===== src/rtl/prog_loader_if.sv =====
// Byte-stream loader bus: framed input stream, byte-wide instruction store write port
// and load status. The loader is the slave; the surrounding top level is the master.
interface prog_loader_if #(
  parameter int unsigned ADDRESS_WIDTH = 32,
  parameter int unsigned DATA_WIDTH    = 8
);
  logic                     start;
  logic                     rx_valid;
  logic [DATA_WIDTH-1:0]    rx_data;
  logic                     rx_ready;
  logic                     we;
  logic [ADDRESS_WIDTH-1:0] waddr;
  logic [DATA_WIDTH-1:0]    wdata;
  logic                     busy;
  logic                     done;
  logic                     error;

  modport master (
    output start, rx_valid, rx_data,
    input  rx_ready, we, waddr, wdata, busy, done, error
  );

  modport slave (
    input  start, rx_valid, rx_data,
    output rx_ready, we, waddr, wdata, busy, done, error
  );
endinterface


===== src/rtl/prog_loader.sv =====
// Program loader: parses a length / payload / XOR-checksum byte frame and writes the payload
// into the byte-addressed instruction store from address 0, then reports done or error.
module prog_loader #(
  parameter int unsigned ADDRESS_WIDTH = 32,
  parameter int unsigned DATA_WIDTH    = 8,
  parameter int unsigned MEM_BYTES     = 4096
) (
  input  logic          clk,
  input  logic          rst,
  prog_loader_if.slave  bus
);

  typedef enum logic [2:0] {StIdle, StLen, StData, StCsum, StDone, StErr} state_e;

  state_e                   state_q, state_d;
  logic [31:0]              len_q, len_d;
  logic [31:0]              ptr_q, ptr_d;
  logic [1:0]               cnt_q, cnt_d;
  logic [DATA_WIDTH-1:0]    csum_q, csum_d;
  logic                     we_q, we_d;
  logic [ADDRESS_WIDTH-1:0] waddr_q, waddr_d;
  logic [DATA_WIDTH-1:0]    wdata_q, wdata_d;

  logic        in_load;
  logic        hs;
  logic        start_ok;
  logic [31:0] len_full;

  assign in_load  = (state_q == StLen) || (state_q == StData) || (state_q == StCsum);
  assign hs       = bus.rx_valid & in_load;
  assign start_ok = bus.start &
                    ((state_q == StIdle) || (state_q == StDone) || (state_q == StErr));

  // Length including the byte currently on the bus, so the 4th byte can be judged at once.
  always_comb begin
    len_full = len_q;
    len_full[8*cnt_q +: 8] = bus.rx_data[7:0];
  end

  always_ff @(posedge clk or posedge rst) begin
    if (rst) begin
      state_q <= StIdle;
    end else begin
      state_q <= state_d;
    end
  end

  always_comb begin
    state_d = state_q;
    case (state_q)
      StIdle, StDone, StErr: begin
        if (bus.start) state_d = StLen;
      end
      StLen: begin
        if (hs && (cnt_q == 2'd3)) begin
          if (len_full > 32'(MEM_BYTES)) state_d = StErr;
          else if (len_full == 32'd0)    state_d = StCsum;
          else                           state_d = StData;
        end
      end
      StData: begin
        if (hs && ((ptr_q + 32'd1) == len_q)) state_d = StCsum;
      end
      StCsum: begin
        if (hs) state_d = (bus.rx_data == csum_q) ? StDone : StErr;
      end
      default: state_d = StIdle;
    endcase
  end

  always_comb begin
    bus.rx_ready = in_load;
    bus.busy     = in_load;
    bus.done     = (state_q == StDone);
    bus.error    = (state_q == StErr);
    bus.we       = we_q;
    bus.waddr    = waddr_q;
    bus.wdata    = wdata_q;
  end

  always_comb begin
    len_d   = len_q;
    ptr_d   = ptr_q;
    cnt_d   = cnt_q;
    csum_d  = csum_q;
    we_d    = 1'b0;
    waddr_d = waddr_q;
    wdata_d = wdata_q;
    if (start_ok) begin
      len_d  = '0;
      ptr_d  = '0;
      cnt_d  = '0;
      csum_d = '0;
    end
    if (hs && (state_q == StLen)) begin
      len_d = len_full;
      cnt_d = cnt_q + 2'd1;
    end
    if (hs && (state_q == StData)) begin
      we_d    = 1'b1;
      waddr_d = ADDRESS_WIDTH'(ptr_q);
      wdata_d = bus.rx_data;
      ptr_d   = ptr_q + 32'd1;
      csum_d  = csum_q ^ bus.rx_data;
    end
  end

  always_ff @(posedge clk or posedge rst) begin
    if (rst) begin
      len_q   <= '0;
      ptr_q   <= '0;
      cnt_q   <= '0;
      csum_q  <= '0;
      we_q    <= 1'b0;
      waddr_q <= '0;
      wdata_q <= '0;
    end else begin
      len_q   <= len_d;
      ptr_q   <= ptr_d;
      cnt_q   <= cnt_d;
      csum_q  <= csum_d;
      we_q    <= we_d;
      waddr_q <= waddr_d;
      wdata_q <= wdata_d;
    end
  end

endmodule

===== src/flat_wrapper.sv =====
// flat-port wrapper written by rule: the top's interface ports become plain ports
module prog_loader_flat 
#(
  parameter int unsigned ADDRESS_WIDTH = 32,
  parameter int unsigned DATA_WIDTH    = 8,
  parameter int unsigned MEM_BYTES     = 4096
)
  (clk, rst, bus_start, bus_rx_valid, bus_rx_data, bus_rx_ready, bus_we, bus_waddr, bus_wdata, bus_busy, bus_done, bus_error);
  prog_loader_if #(.ADDRESS_WIDTH(ADDRESS_WIDTH), .DATA_WIDTH(DATA_WIDTH)) bus_i ();
  input  logic clk;
  input  logic rst;
  input wire logic [$bits(bus_i.start)-1:0] bus_start;
  input wire logic [$bits(bus_i.rx_valid)-1:0] bus_rx_valid;
  input wire logic [$bits(bus_i.rx_data)-1:0] bus_rx_data;
  output wire logic [$bits(bus_i.rx_ready)-1:0] bus_rx_ready;
  output wire logic [$bits(bus_i.we)-1:0] bus_we;
  output wire logic [$bits(bus_i.waddr)-1:0] bus_waddr;
  output wire logic [$bits(bus_i.wdata)-1:0] bus_wdata;
  output wire logic [$bits(bus_i.busy)-1:0] bus_busy;
  output wire logic [$bits(bus_i.done)-1:0] bus_done;
  output wire logic [$bits(bus_i.error)-1:0] bus_error;
  assign bus_i.start = bus_start;
  assign bus_i.rx_valid = bus_rx_valid;
  assign bus_i.rx_data = bus_rx_data;
  assign bus_rx_ready = bus_i.rx_ready;
  assign bus_we = bus_i.we;
  assign bus_waddr = bus_i.waddr;
  assign bus_wdata = bus_i.wdata;
  assign bus_busy = bus_i.busy;
  assign bus_done = bus_i.done;
  assign bus_error = bus_i.error;
  prog_loader #(.ADDRESS_WIDTH(ADDRESS_WIDTH), .DATA_WIDTH(DATA_WIDTH), .MEM_BYTES(MEM_BYTES)) u_core (.clk(clk), .rst(rst), .bus(bus_i));
endmodule

===== config.mk =====
export PLATFORM = ihp-sg13g2
export DESIGN_NAME = prog_loader_flat
export DESIGN_NICKNAME = d
export VERILOG_FILES = /design/src/rtl/prog_loader_if.sv /design/src/rtl/prog_loader.sv /design/src/flat_wrapper.sv
export SDC_FILE = /design/constraint.sdc
export NUM_CORES = 1
export LEC_CHECK = 0
export BUFFER_PORTS_ARGS = -buffer_cell sg13g2_buf_2
export CORE_MARGIN = 20
export CORE_UTILIZATION = 60
export DETAILED_ROUTE_END_ITERATION = 10
export PLACE_DENSITY = 0.82
export SETUP_SLACK_MARGIN = 0.2
export SYNTH_ARGS = -nofsm -noshare
export SYNTH_HDL_FRONTEND = slang
export SYNTH_SLANG_ARGS = --single-unit

===== constraint.sdc =====
create_clock -name clk -period 3.4 [get_ports clk]
set_input_delay 0.68 -clock clk [delete_from_list [all_inputs] [get_ports clk]]
set_output_delay 0.68 -clock clk [all_outputs]
set_load 0.02 [all_outputs]

==> results of run 1 <==
critical path, stage by stage (launching register included):
cell,delay [ns]
dfrbpq_1,0.26
nand4_1,0.38
nor3_1,0.37
buf_1,0.21
nand3_1,0.20
xnor2_1,0.14
nand4_1,0.15
nor4_2,0.18
a21o_1,0.14
cells in the mapped netlist (2+ instances only):
cell type  count
dfrbpq_1     118
buf_2         12
xnor2_1       29
and2_1        11
and4_1         9
a221oi_1       3
or2_1          3
nor3_1        31
nand2b_1      10
mux2_1        42
nor2_1        39
nand4_1       22
nor3_2         2
and3_1        10
nand3_1       24
o21ai_1      117
buf_1         57
nand3b_1       7
buf_4          7
nor4_2         2
nor4_1        14
inv_1         34
xor2_1         9
or3_1          2
or4_1          3
nand2_1       93
a21o_1        18
nor2b_1       14
a22oi_1       12
a21oi_1       29
buf_8          6
registers in the layout, indices dropped and copies added, names as in the netlist:
register,cells
u_core.len_q,32
u_core.csum_q,8
u_core.state_q,3
u_core.bus.wdata,8
u_core.bus.we,1
u_core.cnt_q,2
u_core.bus.waddr,32
u_core.ptr_q,32
through the flow:
| step | setup WS [ns] | instances | utilization (%) | power [mW] | hold slack [ns] |
|---|---|---|---|---|---|
| 5_1_grt | 1.09 | 896 | 71.0 | 5.32 | 0.302 |
| 3_5_place_dp | 1.17 | 837 | 63.3 | 3.17 | 0.278 |
| 4_1_cts | 1.33 | 896 | 71.0 | 5.13 | 0.285 |
| 3_3_place_gp | 1.25 | 837 | 63.3 | 3.13 | 0.275 |
| 2_1_floorplan | 0.490 | 791 | - | 2.95 | 0.281 |
| 6_report | 1.26 | 896 | 71.0 | 5.13 | 0.286 |
per-layer routing:
layer   vias to the layer above  routed length (µm)  global-route usage, %
Metal5                        -                  32                      0
Metal4                        4                1820                  0.533
Metal3                      315               10700                   15.2
Metal2                     2881               12700                   26.6
Metal1                     3025                   -                      -
power by group through the flow:
stage / clock network [mW] / logic [mW] / registers (mW)
final: 1.95 / 0.842 / 2.34
after global routing: 2.04 / 0.923 / 2.36
after CTS: 1.97 / 0.828 / 2.34
after detailed placement: 0 / 0.819 / 2.35
after global placement: 0 / 0.786 / 2.34
after floorplan: 0 / 0.659 / 2.29
logic make-up (layout without fill, tap and decap cells):
group,after synthesis,count (layout),share of synthesized area (%)
AO/OA/AOI/OAI,179,179,13.8
XOR/XNOR,38,38,4.41
buffers and inverters,117,222,7.96
flip-flops,118,118,46.2
multiplexers,42,42,6.09
AND/OR/NAND/NOR,297,297,21.6
worst max path at each step:
| stage | end | slack [ns] | cells after the start |
|---|---|---|---|
| after floorplan | u_core.bus.waddr[0]$_DFFE_PP0P_ | 0.49 | 1 |
| after detailed placement | u_core.bus.waddr[28]$_DFFE_PP0P_ | 1.17 | 8 |
| after CTS | u_core.state_q[0]$_DFFE_PP0P_ | 1.33 | 8 |
| final | u_core.state_q[0]$_DFFE_PP0P_ | 1.26 | 8 |
| after global placement | u_core.bus.waddr[25]$_DFFE_PP0P_ | 1.25 | 8 |
| after global routing | u_core.state_q[0]$_DFFE_PP0P_ | 1.09 | 8 |
final cells by class:
class	count	share of cell area, %
Sequential cell	118	40.4
Multi-Input combinational cell	556	40.1
Clock buffer	49	10.5
Timing Repair Buffer	129	7.26
Inverter	34	1.29
Clock inverter	10	0.381
layout by cell type, fill, tap and decap left out:
cell type / instances
dfrbpq_1: 118
o21ai_1: 117
nand2_1: 93
buf_1: 73
buf_2: 56
inv_1: 44
mux2_1: 42
nor2_1: 39
buf_8: 33
nor3_1: 31
a21oi_1: 29
xnor2_1: 29
nand3_1: 24
nand4_1: 22
a21o_1: 18
buf_16: 16
nor2b_1: 14
nor4_1: 14
a22oi_1: 12
and2_1: 11
and3_1: 10
nand2b_1: 10
and4_1: 9
xor2_1: 9
nand3b_1: 7
or4_1: 3
or2_1: 3
a221oi_1: 3
nor4_2: 2
or3_1: 2
nor3_2: 2
or3_2: 1
==> metrics.txt, run 1 <==
cell depth of the worst min-delay path 2; Reg2Reg Depth 8; share of the cycle needed by the critical path after routing 63.0%; max-cap violation count 0; Antenna Cells 0; sequential-to-total area share from yosys stat 46.2%; number of nets with antenna violations after detailed routing 0; data required time of the worst path 3.65 ns; share of total power in combinational logic 16.4%; Worst-Skew Late Latency 0.37 ns; number of max-slew violations in the final report 0; # fillers 885; average cell area after synthesis 15.8 µm²; clock buffers created by TritonCTS 49; clock tree from TritonCTS done; total routed wirelength 25.3 mm; final critical-path required period 2.14 ns; Switching Share 23.2%; DIE HEIGHT 184 µm; Critical path origin u_core.ptr_q[1]$_DFFE_PP0P_; max-fanout violation count 1; CTS H-Tree Depth 5; Arrival @ worst endpoint 2.39 ns; number of placed I/O pins 57; highest clock rate 0.467 GHz; class of the worst hold path register to register; pin count of the biggest net entering global routing 17; leakage power summed over all cells 471 nW; Yosys warning total 1; wire length of the first global-routing pass 40.4 mm; Hold Fails Final Rpt 0; Synth-to-Final Area Change 14.3%; cells resized by post-CTS repair 0; total number of nets in the final design 900; critical path capture point type register; count of vias placed by the detailed router 6,225; nets in the synthesized netlist 803; total setup violations reported at the end of the flow 0; Syn Std Cell Area 12,500 µm²; gp weighted congestion 0.501; reg2reg start u_core.ptr_q[1]$_DFFE_PP0P_; max-slew headroom at the worst pin 81.9%; Die ar. 34,000 µm²; routed vias/inst 6.95; fraction of final layout cells with drive strength greater than 1 12.3%; sink of the worst hold path u_core.bus.waddr[27]$_DFFE_PP0P_; worst ir drop on vdd 3.90 mV; cell at the root of the clock tree buf_8; detailed-placement wirelength estimate 18.9 mm; initial antenna violation count 0; setup repair after global routing missed its margin false; Internal Pwr Total 3.94 mW; setup TNS 0 ns; die extent in x 184 µm; origin of the worst min-delay path u_core.bus.waddr[27]$_DFFE_PP0P_; Pre-Repair DR Iteration Count 4; site row count 37; detailed-route wire length per cell 28.2 µm; status complete, but fails checks; area of the core region 20,100 µm²; area used by multi-input combinational logic 5740 µm²; switching power 1.19 mW; Initial Util 62.2%; Placement Cell Area 12,700 µm²; number of distinct library cell variants in the gate-level netlist after synthesis 33; Max Buffers Root-to-Sink 3; flip-flop and latch area 5780 µm²; # hold bufs at CTS 0; overflow left after global routing 0; DR iter-0 viols 511; post-synthesis sequential element count 118; clk_skew 0.00687 ns; fraction of synthesized cell area taken by the top area cell type 46.2%; Power per Cell Area 359 nW/µm²; Worst-Margin Slew 0.453 ns; maximum fanout along the worst path 7; Crit Path Class register to register; primary flip-flop cell chosen by synthesis mapping dfrbpq_1; setup fix buffers added after clock tree synthesis 0; setup slack on the worst flop-to-flop path 1.26 ns; proportion of power drawn by flip-flops and latches 45.5%; fraction of power consumed by the clock network 38.0%; Startpoint Class register; post-route cell area 14,300 µm²; Mapped Cells 791; ranking of synthesized cells by area dfrbpq_1 (46%), o21ai_1 (8.5%), mux2_1 (6.1%), nand2_1 (5.4%), xnor2_1 (3.4%); violated checks max-fanout violations; clock-pin slew on the worst setup and hold paths 0.02 ns; via count of the first global-routing pass 6,072; cell taking the most area after synthesis dfrbpq_1; worst r2r dst u_core.state_q[0]$_DFFE_PP0P_; Remaining DRCs 0; Clock Sinks 118; Well-Tap Cells 0; combined global-route utilization of all metal layers 10.2%; Port Buffers 56
Note: power is estimated with default switching activity, not from simulation.
==> run 2: changes to the inputs <==
CORE_UTILIZATION = 55   (was 60)
PLACE_DENSITY = 0.79   (was 0.82)
clock period = 1.9 ns   (was 3.4 ns; I/O delays follow)
==> metrics.txt, run 2 (synthesis gave the netlist of run 1 again) <==
pin count of the biggest net entering global routing 17 (unchanged); Arrival @ worst endpoint 1.92 ns (-0.47 ns); area of the core region 22,100 µm² (+10%); # fillers 1,063 (+20%); total setup violations reported at the end of the flow 0 (unchanged); final std cells w/o fill 929 (+3.7%); highest clock rate 0.603 GHz (+29%); Antenna Cells 0 (unchanged); Die ar. 36,400 µm² (+7.1%); total power after layout 9.22 mW (+80%); die extent in x 191 µm (+3.5%); DIE HEIGHT 191 µm (+3.5%); Metal4 Usage GRT 0.358% (-0.18 points); max-cap violation count 0 (unchanged); wire length of the first global-routing pass 41.0 mm (+1.3%); Clock Sinks 118 (unchanged); Power per Cell Area 630 nW/µm² (+76%); clock-pin slew on the worst setup and hold paths 0.03 ns (about the same); Worst-Skew Late Latency 0.37 ns (about the same); number of max-slew violations in the final report 0 (unchanged); Port Buffers 56 (unchanged); detailed-route wire length per cell 28.0 µm (-0.79%); busiest metal layer after global routing Metal2; final core utilization 66.1% (-4.9 points); cell depth of the worst min-delay path 3 (+1); site row count 39 (+5.4%); worst ir drop on vdd 8.69 mV (+120%); gp weighted congestion 0.534 (+6.6%); count of vias placed by the detailed router 6,356 (+2.1%); Metal4 routed wirelength 1.86 mm (+2.1%); highest-count cells in the layout ignoring fill and taps o21ai_1 (117), dfrbpq_1 (112), nand2_1 (92), buf_1 (92), buf_2 (66); Startpoint Class register; Crit Path Class register to register; number of nets with antenna violations after detailed routing 0 (unchanged); Well-Tap Cells 0 (unchanged); violated checks max-fanout violations; Remaining DRCs 0 (unchanged); via count of the first global-routing pass 6,253 (+3.0%); Max Buffers Root-to-Sink 3 (unchanged); Metal3 routed WL 11.3 mm (+5.6%); cell at the root of the clock tree buf_8; Hold Fails Final Rpt 0 (unchanged); Metal3 usage 15.0% (-0.16 points); routed vias/inst 6.84 (-1.5%); critical path capture point type register; setup repair after global routing missed its margin true; setup TNS 0 ns (unchanged); CTS H-Tree Depth 5 (unchanged); total number of nets in the final design 933 (+3.7%); initial antenna violation count 0 (unchanged); fraction of final layout cells with drive strength greater than 1 15.2% (+2.9 points); Metal2 global-route usage 24.2% (-2.3 points); setup slack on the worst flop-to-flop path 0.24 ns (-1.01 ns); Worst-Margin Slew 0.302 ns (-0.152 ns); most frequent standard cell in the layout excluding fill and tap cells o21ai_1; max-fanout violation count 1 (unchanged); Initial Util 56.5% (-5.6 points); detailed-placement wirelength estimate 19.1 mm (+1.3%); Metal2 routed wirelength after detailed routing 12.8 mm (+0.72%); Reg2Reg Depth 8 (unchanged); Pre-Repair DR Iteration Count 4 (unchanged); total routed wirelength 26.0 mm (+2.9%); final critical-path required period 1.66 ns (-0.486 ns); combined global-route utilization of all metal layers 9.62% (-0.59 points); number of placed I/O pins 57 (unchanged); number of placed cells counting well taps 859 (+2.6%); data required time of the worst path 2.16 ns (-1.49 ns); status complete, but fails checks; clock buffers created by TritonCTS 49 (unchanged); DR iter-0 viols 403 (-21%); leakage power summed over all cells 573 nW (+22%); class of the worst hold path input port to register; clock tree from TritonCTS done; share of the cycle needed by the critical path after routing 87.2% (+24 points); minimum hold slack 0.234 ns (-0.0521 ns); clk_skew 0.0124 ns (+0.00550 ns); max-slew headroom at the worst pin 88.0% (+6.1 points); Synth-to-Final Area Change 17.0%; overflow left after global routing 0 (unchanged); maximum fanout along the worst path 4 (-3)
==> run 2: cell type report <==
cell class | count | area (µm²) | area share (%)
multi-input cells | 556 | 5780 | 39.4
inverters | 34 | 189 | 1.29
flip-flops and latches | 118 | 5790 | 39.5
clock inverters | 10 | 54.4 | 0.372
clock buffers | 49 | 1500 | 10.3
repair buffers | 162 | 1330 | 9.10
==> run 2: through the flow <==
| step | setup WS, ns | area, µm² |
|---|---|---|
| 6_report | 0.242 | 14600 |
| 5_1_grt | 0.144 | 14600 |
| 4_1_cts | 0.206 | 14500 |
| 3_5_place_dp | 0.0994 | 12900 |
| 3_3_place_gp | 0.156 | 12900 |
| 2_1_floorplan | 0.278 | 12500 |
==> run 2: power by group <==
group          switching, mW  internal (mW)
Clock                  0.988           2.51
Combinational          0.851          0.677
Sequential             0.317           3.88
Total                   2.16           7.07
==> run 2: worst max-delay path: stages, from the launching register on <==
cell and delay [ns]:
dfrbpq_1 0.21, and3_1 0.18, nand4_1 0.31, nor4_1 0.22, buf_1 0.16, mux2_1 0.18
o21ai_1 0.09, a221oi_1 0.06, a21o_1 0.14
==> run 2: per-layer routing <==
layer / share of wire [%] / up-vias
Metal5: 0.096 / -
Metal3: 44 / 309
Metal4: 7.1 / 2
Metal2: 49 / 2948
Metal1: - / 3097
==> run 2: path summary, 6_finish.rpt <==
check                                                       from                               end
worst max-delay path                u_core.ptr_q[10]$_DFFE_PP0P_     u_core.state_q[0]$_DFFE_PP0P_
worst min-delay path                              bus_rx_data[6]       u_core.len_q[6]$_DFFE_PP0P_
worst max register to register      u_core.ptr_q[10]$_DFFE_PP0P_     u_core.state_q[0]$_DFFE_PP0P_
worst min register to register  u_core.bus.waddr[29]$_DFFE_PP0P_  u_core.bus.waddr[29]$_DFFE_PP0P_
max in group asynchronous                                    rst      u_core.len_q[31]$_DFFE_PP0P_
min in group asynchronous                                    rst       u_core.ptr_q[3]$_DFFE_PP0P_
==> run 2: timing repair <==
item	4_1_cts	5_1_grt
pin swaps	1	5
resized for setup	2	18
endpoints found under the setup margin	33	63
setup buffers	2	9
hold buffers	0	0
==> run 3: changes to the inputs <==
CELL_PAD_IN_SITES_DETAIL_PLACEMENT = 0   (was unset)
CELL_PAD_IN_SITES_GLOBAL_PLACEMENT = 1   (was unset)
CORE_UTILIZATION = 45   (was 55)
CTS_BUF_LIST = sg13g2_buf_8   (was unset)
PLACE_DENSITY = unset   (was 0.79)
PLACE_DENSITY_LB_ADDON = 0.1   (was unset)
==> metrics.txt, run 3 (synthesis gave the netlist of run 1 again) <==
count of vias placed by the detailed router 6,198 (-2.5%); class of the worst hold path register to register; slowest stage delay, CP 0.26 ns (-0.05 ns); cell at the root of the clock tree buf_8; number of max-slew violations in the final report 0 (unchanged); Startpoint Class register; cell with the largest stage delay on the worst path and4_2; leakage power summed over all cells 865 nW (+51%); combined global-route utilization of all metal layers 8.79% (-0.83 points); Well-Tap Cells 0 (unchanged); reg2reg start u_core.ptr_q[1]$_DFFE_PP0P_; via count of the first global-routing pass 6,300 (+0.75%); pin count of the biggest net entering global routing 17 (unchanged); # hold bufs at CTS 0 (unchanged); setup slack on the worst flop-to-flop path 0.21 ns (-0.04 ns); overflow left after global routing 0 (unchanged); site row count 43 (+10%); routed vias/inst 6.59 (-3.7%); Arrival @ worst endpoint 1.87 ns (-0.05 ns); Clock Sinks 118 (unchanged); DIE HEIGHT 207 µm (+8.3%); area of the core region 27,100 µm² (+22%); Port Buffers 56 (unchanged); Antenna Cells 0 (unchanged); clock buffers created by TritonCTS 49 (unchanged); detailed-route wire length per cell 29.3 µm (+4.6%); most frequent standard cell in the layout excluding fill and tap cells dfrbpq_1; gp weighted congestion 0.504 (-5.7%); total number of nets in the final design 945 (+1.3%); sink of the worst hold path u_core.bus.waddr[10]$_DFFE_PP0P_; Max Buffers Root-to-Sink 3 (unchanged); cell-by-cell trace of the critical path and4_1, buf_1, and4_2, mux2_1, a21oi_1, o21ai_1, nor4_2, a21o_1; Worst-Skew Late Latency 0.31 ns (-0.06 ns); max-slew headroom at the worst pin 86.5% (-1.5 points); final critical-path required period 1.69 ns (+0.0351 ns); max-cap violation count 0 (unchanged); worst ir drop on vdd 9.80 mV (+13%); clock tree from TritonCTS done; worst r2r dst u_core.state_q[0]$_DFFE_PP0P_; number of placed I/O pins 57 (unchanged); Pre-Repair DR Iteration Count 5 (+1); Hold Fails Final Rpt 0 (unchanged); final core utilization 53.1% (-13 points); cell depth of the worst min-delay path 2 (-1); violated checks max-fanout violations; Reg2Reg Depth 8 (unchanged); clk_skew 0.00632 ns (-0.00605 ns); highest-count cells in the layout ignoring fill and taps dfrbpq_1 (118), o21ai_1 (117), buf_1 (103), nand2_1 (92), buf_2 (68); Remaining DRCs 0 (unchanged); die extent in x 207 µm (+8.3%); Die ar. 42,800 µm² (+17%); setup repair after global routing missed its margin true; Crit Path Class register to register; Synth-to-Final Area Change 14.8%; CTS H-Tree Depth 5 (unchanged); fraction of final layout cells with drive strength greater than 1 14.1% (-1.0 points); total routed wirelength 27.6 mm (+6.0%); maximum fanout along the worst path 8 (+4); number of nets with antenna violations after detailed routing 0 (unchanged); critical path capture point type register; Power per Cell Area 593 nW/µm² (-5.8%); DR iter-0 viols 368 (-8.7%); initial antenna violation count 0 (unchanged); Initial Util 46.2% (-10 points); total setup violations reported at the end of the flow 0 (unchanged); max-fanout violation count 1 (unchanged); Worst-Margin Slew 0.339 ns (+0.0375 ns); wire length of the first global-routing pass 42.7 mm (+4.2%); detailed-placement wirelength estimate 21.2 mm (+11%); status complete, but fails checks; setup TNS 0 ns (unchanged); share of the cycle needed by the critical path after routing 89.1% (+1.8 points); data required time of the worst path 2.08 ns (-0.08 ns); clock-pin slew on the worst setup and hold paths 0.02 ns (about the same); highest clock rate 0.591 GHz (-2.1%); origin of the worst min-delay path u_core.bus.waddr[10]$_DFFE_PP0P_
[run 3: cell types whose count changed in the layout (fill, tap and decap cells not counted)]
cell	change
buf_4	-2
nor2b_1	+1
and4_1	+1
inv_1	+1
buf_1	+11
buf_8	+17
dfrbpq_1	+6
buf_2	+2
nor2b_2	-1
buf_16	-16
dfrbpq_2	-6
and4_2	-1
inv_2	-1
[run 3: area by class of cell]
class / instances / area, µm²
sequential: 118 / 5780
clock buffer: 49 / 1160
inverter: 34 / 187
fill: 1569 / 12700
clock inverter: 10 / 54.4
multi-input combinational: 556 / 5770
timing repair buffer: 174 / 1430
[run 3: metrics by stage]
step                instance area, µm²  power (mW)  cells  hold WS, ns  worst slack (ns)
floorplan                        12500        5.26    791        0.281             0.278
global placement                 13100        5.70    877        0.270             0.210
detailed placement               13100        5.74    878        0.277             0.141
CTS                              14300        8.55    937        0.270             0.204
global route                     14400        8.90    941        0.280             0.146
finish                           14400        8.52    941        0.280             0.207
[run 3: worst max-delay path by stage]
stage	from	endpoint	slack (ns)
final	u_core.ptr_q[1]$_DFFE_PP0P_	u_core.state_q[0]$_DFFE_PP0P_	0.21
after global routing	u_core.ptr_q[1]$_DFFE_PP0P_	u_core.state_q[0]$_DFFE_PP0P_	0.15
after CTS	u_core.ptr_q[1]$_DFFE_PP0P_	u_core.state_q[0]$_DFFE_PP0P_	0.20
after detailed placement	u_core.ptr_q[1]$_DFFE_PP0P_	u_core.ptr_q[31]$_DFFE_PP0P_	0.14
after global placement	u_core.state_q[1]$_DFFE_PP0P_	u_core.ptr_q[4]$_DFFE_PP0P_	0.21
after floorplan	rst	u_core.bus.waddr[0]$_DFFE_PP0P_	0.28
[run 3: what timing repair did]
item / 4_1_cts / 5_1_grt
pin swaps: 0 / 4
setup buffers: 0 / 4
gates resized for setup: 1 / 8
cloned: 0 / 0
setup endpoints to repair: 2 / 32
[run 3: routing by layer]
layer   global-route usage [%]  up-vias  routed length (µm)
Metal5                       0        -                  10
Metal4                  0.0944        3                1200
Metal3                    14.5      195               12800
Metal2                    21.3     2878               13600
Metal1                       -     3122                   -
[run 3: power by group]
group,internal [mW],switching (mW)
sequential,3.88,0.312
clock,1.90,0.897
combinational,0.681,0.853
total,6.46,2.06
[run 3: critical path, delay by kind of cell (launching register included)]
family,cells,cell delay (ns)
AO/OA/AOI/OAI,3,0.33
flip-flops,1,0.25
buffers and inverters,1,0.18
AND/OR/NAND/NOR,3,0.64
multiplexers,1,0.18
